**src/rtl/mips_state_dump_if.sv**
```systemverilog
// mips_state_dump_if: read ports toward the register file / data memory and the dump output stream.
interface mips_state_dump_if #(
    parameter int MEM_AW = 5,
    parameter int DATA_W = 32
);
    logic [4:0]        rf_raddr;
    logic [DATA_W-1:0] rf_rdata;
    logic [MEM_AW-1:0] dm_raddr;
    logic [DATA_W-1:0] dm_rdata;
    logic              out_valid;
    logic              out_ready;
    logic [DATA_W-1:0] out_data;
    logic [1:0]        out_tag;
    logic [7:0]        out_index;
    modport master (
        output rf_raddr, dm_raddr, out_valid, out_data, out_tag, out_index,
        input  rf_rdata, dm_rdata, out_ready
    );
    modport slave (
        input  rf_raddr, dm_raddr, out_valid, out_data, out_tag, out_index,
        output rf_rdata, dm_rdata, out_ready
    );
endinterface

```
**src/rtl/mips_state_dump.sv**
```systemverilog
// mips_state_dump: streams register file, then data memory, then a wrapping checksum
// over a valid/ready port.
module mips_state_dump #(
    parameter int N_REGS = 32,
    parameter int N_MEM  = 32,
    parameter int MEM_AW = 5,
    parameter int DATA_W = 32
) (
    input  logic clk,
    input  logic rst,
    input  logic i_start,
    output logic o_busy,
    output logic o_done,
    mips_state_dump_if.master bus
);
    localparam logic [2:0] S_IDLE  = 3'd0;
    localparam logic [2:0] S_REGS  = 3'd1;
    localparam logic [2:0] S_MEM   = 3'd2;
    localparam logic [2:0] S_SUM   = 3'd3;
    localparam logic [2:0] S_DRAIN = 3'd4;
    localparam logic [7:0] L_REG_LAST = 8'(N_REGS - 1);
    localparam logic [7:0] L_MEM_LAST = 8'(N_MEM - 1);

    logic [2:0]        r_state;
    logic [7:0]        r_idx;
    logic [DATA_W-1:0] r_sum;
    logic              r_valid;
    logic [DATA_W-1:0] r_data;
    logic [1:0]        r_tag;
    logic [7:0]        r_index;
    logic              r_busy;
    logic              r_done;
    logic              w_free;
    logic              w_accept;
    logic              w_is_reg;
    logic [DATA_W-1:0] w_word;

    assign w_free   = !r_valid || bus.out_ready;
    assign w_accept = r_valid && bus.out_ready;
    assign w_is_reg = r_state == S_REGS;
    assign w_word   = w_is_reg ? bus.rf_rdata : bus.dm_rdata;

    assign bus.rf_raddr  = w_is_reg ? r_idx[4:0] : '0;
    assign bus.dm_raddr  = (r_state == S_MEM) ? r_idx[MEM_AW-1:0] : '0;
    assign bus.out_valid = r_valid;
    assign bus.out_data  = r_data;
    assign bus.out_tag   = r_tag;
    assign bus.out_index = r_index;
    assign o_busy        = r_busy;
    assign o_done        = r_done;

    always_ff @(posedge clk) begin
        if (rst) begin
            r_state <= S_IDLE;
            r_idx   <= '0;
            r_sum   <= '0;
            r_valid <= 1'b0;
            r_data  <= '0;
            r_tag   <= 2'b00;
            r_index <= '0;
            r_busy  <= 1'b0;
            r_done  <= 1'b0;
        end else begin
            r_done <= 1'b0;
            if (w_accept)
                r_valid <= 1'b0;
            case (r_state)
                S_IDLE: if (i_start) begin
                    r_state <= S_REGS;
                    r_idx   <= '0;
                    r_sum   <= '0;
                    r_busy  <= 1'b1;
                end
                S_REGS, S_MEM: if (w_free) begin
                    r_valid <= 1'b1;
                    r_data  <= w_word;
                    r_tag   <= w_is_reg ? 2'b00 : 2'b01;
                    r_index <= r_idx;
                    r_sum   <= r_sum + w_word;
                    if (w_is_reg && r_idx == L_REG_LAST) begin
                        r_state <= S_MEM;
                        r_idx   <= '0;
                    end else if (!w_is_reg && r_idx == L_MEM_LAST) begin
                        r_state <= S_SUM;
                        r_idx   <= '0;
                    end else begin
                        r_idx <= r_idx + 8'd1;
                    end
                end
                S_SUM: if (w_free) begin
                    r_valid <= 1'b1;
                    r_data  <= r_sum;
                    r_tag   <= 2'b10;
                    r_index <= '0;
                    r_state <= S_DRAIN;
                end
                // Linger in DRAIN through the done cycle so a start coinciding with done is ignored
                S_DRAIN: if (r_done) begin
                    r_state <= S_IDLE;
                end else if (w_accept) begin
                    r_busy <= 1'b0;
                    r_done <= 1'b1;
                end
                default: r_state <= S_IDLE;
            endcase
        end
    end
endmodule

```
**src/flat_wrapper.sv**
```systemverilog
// flat-port wrapper written by rule: the top's interface ports become plain ports
module mips_state_dump_flat 
#(
    parameter int N_REGS = 32,
    parameter int N_MEM  = 32,
    parameter int MEM_AW = 5,
    parameter int DATA_W = 32
)
  (clk, rst, i_start, o_busy, o_done, bus_rf_raddr, bus_dm_raddr, bus_out_valid, bus_out_data, bus_out_tag, bus_out_index, bus_rf_rdata, bus_dm_rdata, bus_out_ready);
  mips_state_dump_if #(.MEM_AW(MEM_AW), .DATA_W(DATA_W)) bus_i ();
  input  logic clk;
  input  logic rst;
  input  logic i_start;
  output logic o_busy;
  output logic o_done;
  output wire logic [$bits(bus_i.rf_raddr)-1:0] bus_rf_raddr;
  output wire logic [$bits(bus_i.dm_raddr)-1:0] bus_dm_raddr;
  output wire logic [$bits(bus_i.out_valid)-1:0] bus_out_valid;
  output wire logic [$bits(bus_i.out_data)-1:0] bus_out_data;
  output wire logic [$bits(bus_i.out_tag)-1:0] bus_out_tag;
  output wire logic [$bits(bus_i.out_index)-1:0] bus_out_index;
  input wire logic [$bits(bus_i.rf_rdata)-1:0] bus_rf_rdata;
  input wire logic [$bits(bus_i.dm_rdata)-1:0] bus_dm_rdata;
  input wire logic [$bits(bus_i.out_ready)-1:0] bus_out_ready;
  assign bus_rf_raddr = bus_i.rf_raddr;
  assign bus_dm_raddr = bus_i.dm_raddr;
  assign bus_out_valid = bus_i.out_valid;
  assign bus_out_data = bus_i.out_data;
  assign bus_out_tag = bus_i.out_tag;
  assign bus_out_index = bus_i.out_index;
  assign bus_i.rf_rdata = bus_rf_rdata;
  assign bus_i.dm_rdata = bus_dm_rdata;
  assign bus_i.out_ready = bus_out_ready;
  mips_state_dump #(.N_REGS(N_REGS), .N_MEM(N_MEM), .MEM_AW(MEM_AW), .DATA_W(DATA_W)) u_core (.clk(clk), .rst(rst), .i_start(i_start), .o_busy(o_busy), .o_done(o_done), .bus(bus_i));
endmodule
```
**config.mk**
```make
export PLATFORM = asap7
export DESIGN_NAME = mips_state_dump_flat
export DESIGN_NICKNAME = d
export VERILOG_FILES = /design/src/rtl/mips_state_dump_if.sv /design/src/rtl/mips_state_dump.sv /design/src/flat_wrapper.sv
export SDC_FILE = /design/constraint.sdc
export NUM_CORES = 1
export LEC_CHECK = 0
export BUFFER_PORTS_ARGS = -buffer_cell BUFx2_ASAP7_75t_R
export CAP_MARGIN = 20
export CORE_ASPECT_RATIO = 0.7
export CORE_MARGIN = 1
export CORE_UTILIZATION = 45
export CORNER = BC
export DETAILED_ROUTE_END_ITERATION = 8
export HOLD_SLACK_MARGIN = 15.0
export PLACE_DENSITY = 0.69
export SYNTH_ARGS = -nofsm -noshare
export SYNTH_HDL_FRONTEND = slang
export SYNTH_SLANG_ARGS = --single-unit
```
**constraint.sdc**
```tcl
# times in ps, capacitances in fF
create_clock -name clk -period 1010 [get_ports clk]
set_clock_uncertainty 20 [all_clocks]
set_input_delay 50.5 -clock clk [delete_from_list [all_inputs] [get_ports clk]]
set_output_delay 50.5 -clock clk [all_outputs]
set_load 0.5 [all_outputs]
```
==> flow_summary.ini, run 1 <==
[outcome]
status = finished clean

[drt]
num_vias = 10500
post-route-drc-count = 0
ant_nets = 0
first_iter_violations = 270
vias_per_cell = 8.48
wl_per_cell_um = 2.65
wl_um = 3290
first_pass_iters = 4

[synthesis]
yosys-top-cells-area = DFFHQNx1 20%, AO21x1 5.5%, AOI211x1 5.0%, XNOR2x2 4.7%, OA211x2 4.6%
synthArstFlopShare = 0
synth_warnings = 1
ys_seq_area_frac = 0.203
synth_commonest_cells = 131 x INVx1, 88 x DFFHQNx1, 79 x AO21x1
syn_avg_cell_area_um2 = 0.119
synth.ff_latch_count = 88
synth.cell_area_um2 = 126
yosys_most_used_dff = DFFHQNx1
syn_inst = 1063
synth_top_cell_area_share = 0.203
synth_cell_types = 47
synth_top_cell_by_area = DFFHQNx1
synth_nets = 1131
yosysMostFrequentCell = INVx1

[global_routing]
grt-ovfl-total = 0
grt_pass1_vias = 9347
grt_pass1_wl_um = 4980
track_usage = 0.111
grt_max_degree = 48

[setup_path]
startpoint_type = register
critical_path_arrival_ps = 545
cp_cell_sequence = BUFx3 > INVx2 > OR3x2 > AND2x2 > OR3x1 > BUFx3 > NAND2x1 > AND3x1 > AND3x1 > OAI22x1
path_delay_family = simple AND/OR/NAND/NOR gates
slowest_stage = NAND2x1
crit_buf_inv = 3
critPathRequiredTime_ps = 1040
r2r-end = u_core.r_sum[26]$_SDFFE_PP0P_
cp-end-kind = register
cp_max_fo = 47
worstRegToRegCells = 10
ff2ff_setup_slack_ps = 495
critical_path_class = reg2reg
r2r_start = u_core.r_state[2]$_SDFFE_PP0P_
critPathMaxStageDelay_ps = 91

[clocking]
clk_path_buf_depth = 2
clock_latency_ps = 53
clkSlewWorstSetupHoldPaths_ps = 22
ctsHoldBuffers = 3
cts_made_buffers = 9
cts_resized = 0
cts_tree = done
h-tree-depth = 3
clock-sinks = 88
clockRootBuffer = BUFx4
cts_setup_buffers = 0

[die]
core_region_area_um2 = 275
chipWidth_um = 22.0
boundaryPins = 123
num_rows = 51
die_area_um2 = 353
start_util = 0.459
dieHeight_um = 16.0

[timing]
hold_slack_ps = 16.7
worst_slew_pin_slew_ps = 209
slew_violations = 0
min_period_ps = 515
fin_crit_sh = 0.510
fmax_ghz = 1.94
hold_viol = 0
finalSetupTns_ps = 0
grt_setup_unrepaired = false
relSlewSlack = 0.346
setup_violations = 0

[placement]
gp_congestion = 0.645
io_buffers = 122
place_hpwl_um = 2400

[min_path]
min_path_type = in2reg
worstHoldStart = bus_dm_rdata[31]
hold_path_end = u_core.bus.out_data[31]$_SDFFE_PP0P_
whs_path_depth = 4

[run]
cap_violations = 0

[finish]
drive_gt1_frac = 0.372
syn2layout_area_growth_pct = 7.53
multi_input_area_um2 = 89.1
diodes = 0
fill_cells = 1475
seq_area_um2 = 25.7
layout.nets = 1205

[power]
p_leak_nw = 86.3
peakVddDrop_mv = 1.29
power_density_mw_per_mm2 = 3120
cell type report:
| type | instances | share of cell area |
|---|---|---|
| Tap cell | 102 | 0.0219 |
| Clock inverter | 4 | 0.00301 |
| Multi-Input combinational cell | 771 | 0.656 |
| Clock buffer | 11 | 0.0117 |
| Inverter | 134 | 0.0440 |
| Sequential cell | 88 | 0.189 |
| Timing Repair Buffer | 133 | 0.0748 |
state kept, by name, summed over array words and instances, names as in the netlist:
signal                cells
u_core.bus.out_data      32
u_core.bus.out_index      8
u_core.bus.out_tag        2
u_core.bus.out_valid      1
u_core.o_busy             1
u_core.o_done             1
u_core.r_idx              8
u_core.r_state            3
u_core.r_sum             32
power breakdown:
group          switching, W   total, W  internal (W)
Combinational     0.0000934   0.000171     0.0000774
Clock             0.0000536  0.0000980     0.0000445
Sequential       0.00000998   0.000154      0.000144
kinds of logic (layout without fill, tap and decap cells):
family,after synthesis,after routing,share of synthesized area
and+or+nand+nor,376,376,0.286
AOI/OAI and AO/OA,334,334,0.346
buffers and inverters,204,282,0.0919
DFF,88,88,0.203
xor gates and xnor gates,40,40,0.0508
adders and majority gates,21,21,0.0218
layer usage:
layer | wire length, um | global-route usage | vias up | share of wire
M7 | 0 | 0 | - | 0
M6 | 0 | 0 | 0 | 0
M5 | 121 | 0.0288 | 0 | 0.037
M4 | 356 | 0.0313 | 119 | 0.11
M3 | 1480 | 0.204 | 764 | 0.45
M2 | 1340 | 0.277 | 5687 | 0.41
M1 | - | - | 3969 | -
tightest hold or removal path, stage by stage:
cell,delay (ps)
BUFx2,13
AOI21x1,9
OA211x2,20
AOI211x1,8
how the worst max path moves through the flow:
stage / startpoint / slack [ps] / to / cells past startpoint
finish: u_core.r_state[2]$_SDFFE_PP0P_ / 495 / u_core.r_sum[26]$_SDFFE_PP0P_ / 10
global route: u_core.r_state[2]$_SDFFE_PP0P_ / 481 / u_core.r_sum[26]$_SDFFE_PP0P_ / 10
CTS: u_core.r_state[2]$_SDFFE_PP0P_ / 503 / u_core.r_sum[26]$_SDFFE_PP0P_ / 10
detailed placement: u_core.r_state[2]$_SDFFE_PP0P_ / 500 / u_core.r_sum[26]$_SDFFE_PP0P_ / 10
global placement: u_core.r_state[2]$_SDFFE_PP0P_ / 505 / u_core.r_sum[26]$_SDFFE_PP0P_ / 10
floorplan: u_core.r_state[1]$_SDFFE_PP0P_ / 673 / u_core.r_sum[31]$_SDFFE_PP0P_ / 12
per-stage QoR:
stage	cell area, um2	worst slack, ps	power [W]	instances	utilization
floorplan	126	673	0.000300	1063	-
global placement	133	505	0.000326	1223	0.484
detailed placement	134	500	0.000329	1225	0.486
CTS	136	503	0.000423	1243	0.494
global route	136	481	0.000435	1243	0.494
finish	136	495	0.000423	1243	0.494
placed cells by master (no fill, tap or decap), drive strengths merged, types with 9 or more instances in the layout:
cell type / count
OAI21: 16
MAJ: 21
NOR2: 53
AO31: 19
AO21: 80
OR2: 19
DFFHQN: 88
BUF: 144
OA31: 20
AND4: 26
OA211: 50
OR4: 51
XNOR2: 37
NAND2: 56
OA21: 45
AND3: 41
AND5: 9
AND2: 45
AOI211: 36
AOI21: 31
INV: 138
AOI22: 9
OR3: 51
NAND3: 15
Note: power is estimated with default switching activity, not from simulation.
==> run 2, diff against run 1 <==
--- a/config.mk
+++ b/config.mk
@@ -13,7 +13,7 @@
 export CORNER = BC
 export DETAILED_ROUTE_END_ITERATION = 8
 export HOLD_SLACK_MARGIN = 15.0
-export PLACE_DENSITY = 0.69
+export PLACE_DENSITY = 0.72
 export SYNTH_ARGS = -nofsm -noshare
 export SYNTH_HDL_FRONTEND = slang
 export SYNTH_SLANG_ARGS = --single-unit
==> constraint.sdc (replaced) <==
# times in ps, capacitances in fF
create_clock -name clk -period 420 [get_ports clk]
set_clock_uncertainty 20 [all_clocks]
set_input_delay 21 -clock clk [delete_from_list [all_inputs] [get_ports clk]]
set_output_delay 21 -clock clk [all_outputs]
set_load 0.5 [all_outputs]
==> run 2 against run 1 <==
  * Clock power rose to 2.5 times the previous value
  * Sequential share of layout area shrank 1.2 points
  * Critical path depth is the same
  * Final area up 6.8%
  * Register-to-register slack got worse by 480 ps
  * Power rose to 2.5 times the previous value
  * Worst hold slack worse by 0.90 ps
  * Wire length grew 0.91%
  * Highest routed layer unchanged
==> flow_summary.ini, run 2 (synthesis gave the netlist of run 1 again) <==
[outcome]
status = finished clean

[min_path]
worstHoldStart = bus_rf_rdata[17]
hold_path_end = u_core.bus.out_data[17]$_SDFFE_PP0P_
min_path_type = in2reg
whs_path_depth = 6

[clocking]
cts_made_buffers = 9
clock-sinks = 88
cts_setup_buffers = 0
cts_resized = 0
clockRootBuffer = BUFx4
h-tree-depth = 3
clock_latency_ps = 54
clk_path_buf_depth = 2
cts_tree = done
ctsHoldBuffers = 106
clkSlewWorstSetupHoldPaths_ps = 24

[drt]
post-route-drc-count = 0
first_pass_iters = 4
vias_per_cell = 8.15
wl_per_cell_um = 2.45
num_vias = 11000
first_iter_violations = 279
ant_nets = 0
wl_um = 3320

[power]
power_density_mw_per_mm2 = 7300
switching_share = 0.382
p_int_w = 0.000655
power_w = 0.00106
peakVddDrop_mv = 3.24
power.share.clock = 0.233
comb_power_share = 0.420
p_leak_nw = 91.7
p_switching_w = 0.000404
p_seq_frac = 0.346

[timing]
fin_crit_sh = 0.956
slew_violations = 0
finalSetupTns_ps = 0
hold_viol = 0
relSlewSlack = 0.540
setup_violations = 0
fmax_ghz = 2.49
min_period_ps = 401
worst_slew_pin_slew_ps = 147
grt_setup_unrepaired = false

[finish]
layout.nets = 1317
utilization = 0.527
diodes = 0
drive_gt1_frac = 0.428
final_common_cell = BUFx2
syn2layout_area_growth_pct = 14.8
fin_area_um2 = 145
fill_cells = 1415
layout_common_cells = 228 x BUFx2, 131 x INVx1, 88 x DFFHQNx1

[setup_path]
ff2ff_setup_slack_ps = 19
critPathRequiredTime_ps = 454
critPathMaxStageDelay_ps = 74
r2r_start = u_core.r_state[1]$_SDFFE_PP0P_
cp_cell_sequence = BUFx3 > OR3x1 > NAND2x1 > OA211x2 > AND2x2 > NAND3x1 > AND3x1 > AND3x1 > OAI22x1 > BUFx2
cp-end-kind = register
cp_common_cell = AND3x1
worstRegToRegCells = 10
critical_path_arrival_ps = 435
slowest_stage = OA211x2
cp_max_fo = 41
r2r-end = u_core.r_sum[26]$_SDFFE_PP0P_
critical_path_class = reg2reg
startpoint_type = register

[placement]
gp_congestion = 0.636
place_hpwl_um = 2390
dpl_cell_area_um2 = 134
io_buffers = 122

[run]
cap_violations = 0

[global_routing]
grt_pass1_wl_um = 5090
grt-ovfl-total = 0
grt_pass1_vias = 9877
grt_max_degree = 83
track_usage = 0.112

[die]
boundaryPins = 123
die_area_um2 = 353
core_region_area_um2 = 275
num_rows = 51
dieHeight_um = 16.0
start_util = 0.459
chipWidth_um = 22.0
==> run 2: layout make-up <==
| type | instances | area, um2 | area share |
|---|---|---|---|
| clock inverters | 6 | 1.76 | 0.0122 |
| flip-flops and latches | 88 | 25.7 | 0.177 |
| well taps | 102 | 2.97 | 0.0205 |
| multi-input cells | 771 | 89.1 | 0.614 |
| inverters | 134 | 5.98 | 0.0412 |
| repair buffers | 245 | 18.2 | 0.126 |
| clock buffers | 10 | 1.36 | 0.00935 |
==> run 2: power groups by stage <==
stage	clock network, W	registers, W	logic (W)
finish	0.000247	0.000367	0.000445
global route	0.000256	0.000369	0.000461
CTS	0.000247	0.000367	0.000441
detailed placement	0	0.000379	0.000407
global placement	0	0.000379	0.000405
floorplan	0	0.000374	0.000348
==> run 2: worst max-delay path by stage <==
stage / end / startpoint / depth (start not counted)
2_1_floorplan: u_core.r_sum[31]$_SDFFE_PP0P_ / u_core.r_state[1]$_SDFFE_PP0P_ / 12
3_3_place_gp: u_core.r_sum[26]$_SDFFE_PP0P_ / u_core.r_state[1]$_SDFFE_PP0P_ / 9
3_5_place_dp: u_core.r_sum[26]$_SDFFE_PP0P_ / u_core.r_state[1]$_SDFFE_PP0P_ / 9
4_1_cts: u_core.r_sum[26]$_SDFFE_PP0P_ / u_core.r_state[1]$_SDFFE_PP0P_ / 10
5_1_grt: u_core.r_sum[26]$_SDFFE_PP0P_ / u_core.r_state[1]$_SDFFE_PP0P_ / 10
6_report: u_core.r_sum[26]$_SDFFE_PP0P_ / u_core.r_state[1]$_SDFFE_PP0P_ / 10
==> run 2: critical path: cells and delay by family, from the launching register on <==
| kind | cells | cell delay [ps] |
|---|---|---|
| flip-flops | 1 | 49 |
| AND/OR/NAND/NOR | 6 | 167 |
| AO/OA/AOI/OAI | 2 | 83 |
| buffers and inverters | 2 | 64 |
==> run 2: through the flow <==
step	worst slack [ps]	instances	hold slack [ps]
finish	18.6	1356	15.8
global route	11.0	1356	16.3
CTS	28.1	1356	15.0
detailed placement	37.0	1234	17.1
global placement	41.6	1234	17.0
floorplan	82.8	1063	1.13
==> run 2: layer usage <==
layer	GRT usage	part of all wire	wire length (um)	up-vias
M1	-	-	-	4194
M2	0.269	0.37	1240	5895
M3	0.221	0.48	1580	835
M4	0.0270	0.12	398	122
M5	0.0234	0.031	103	0
M6	0	0	0	0
M7	0	0	0	-
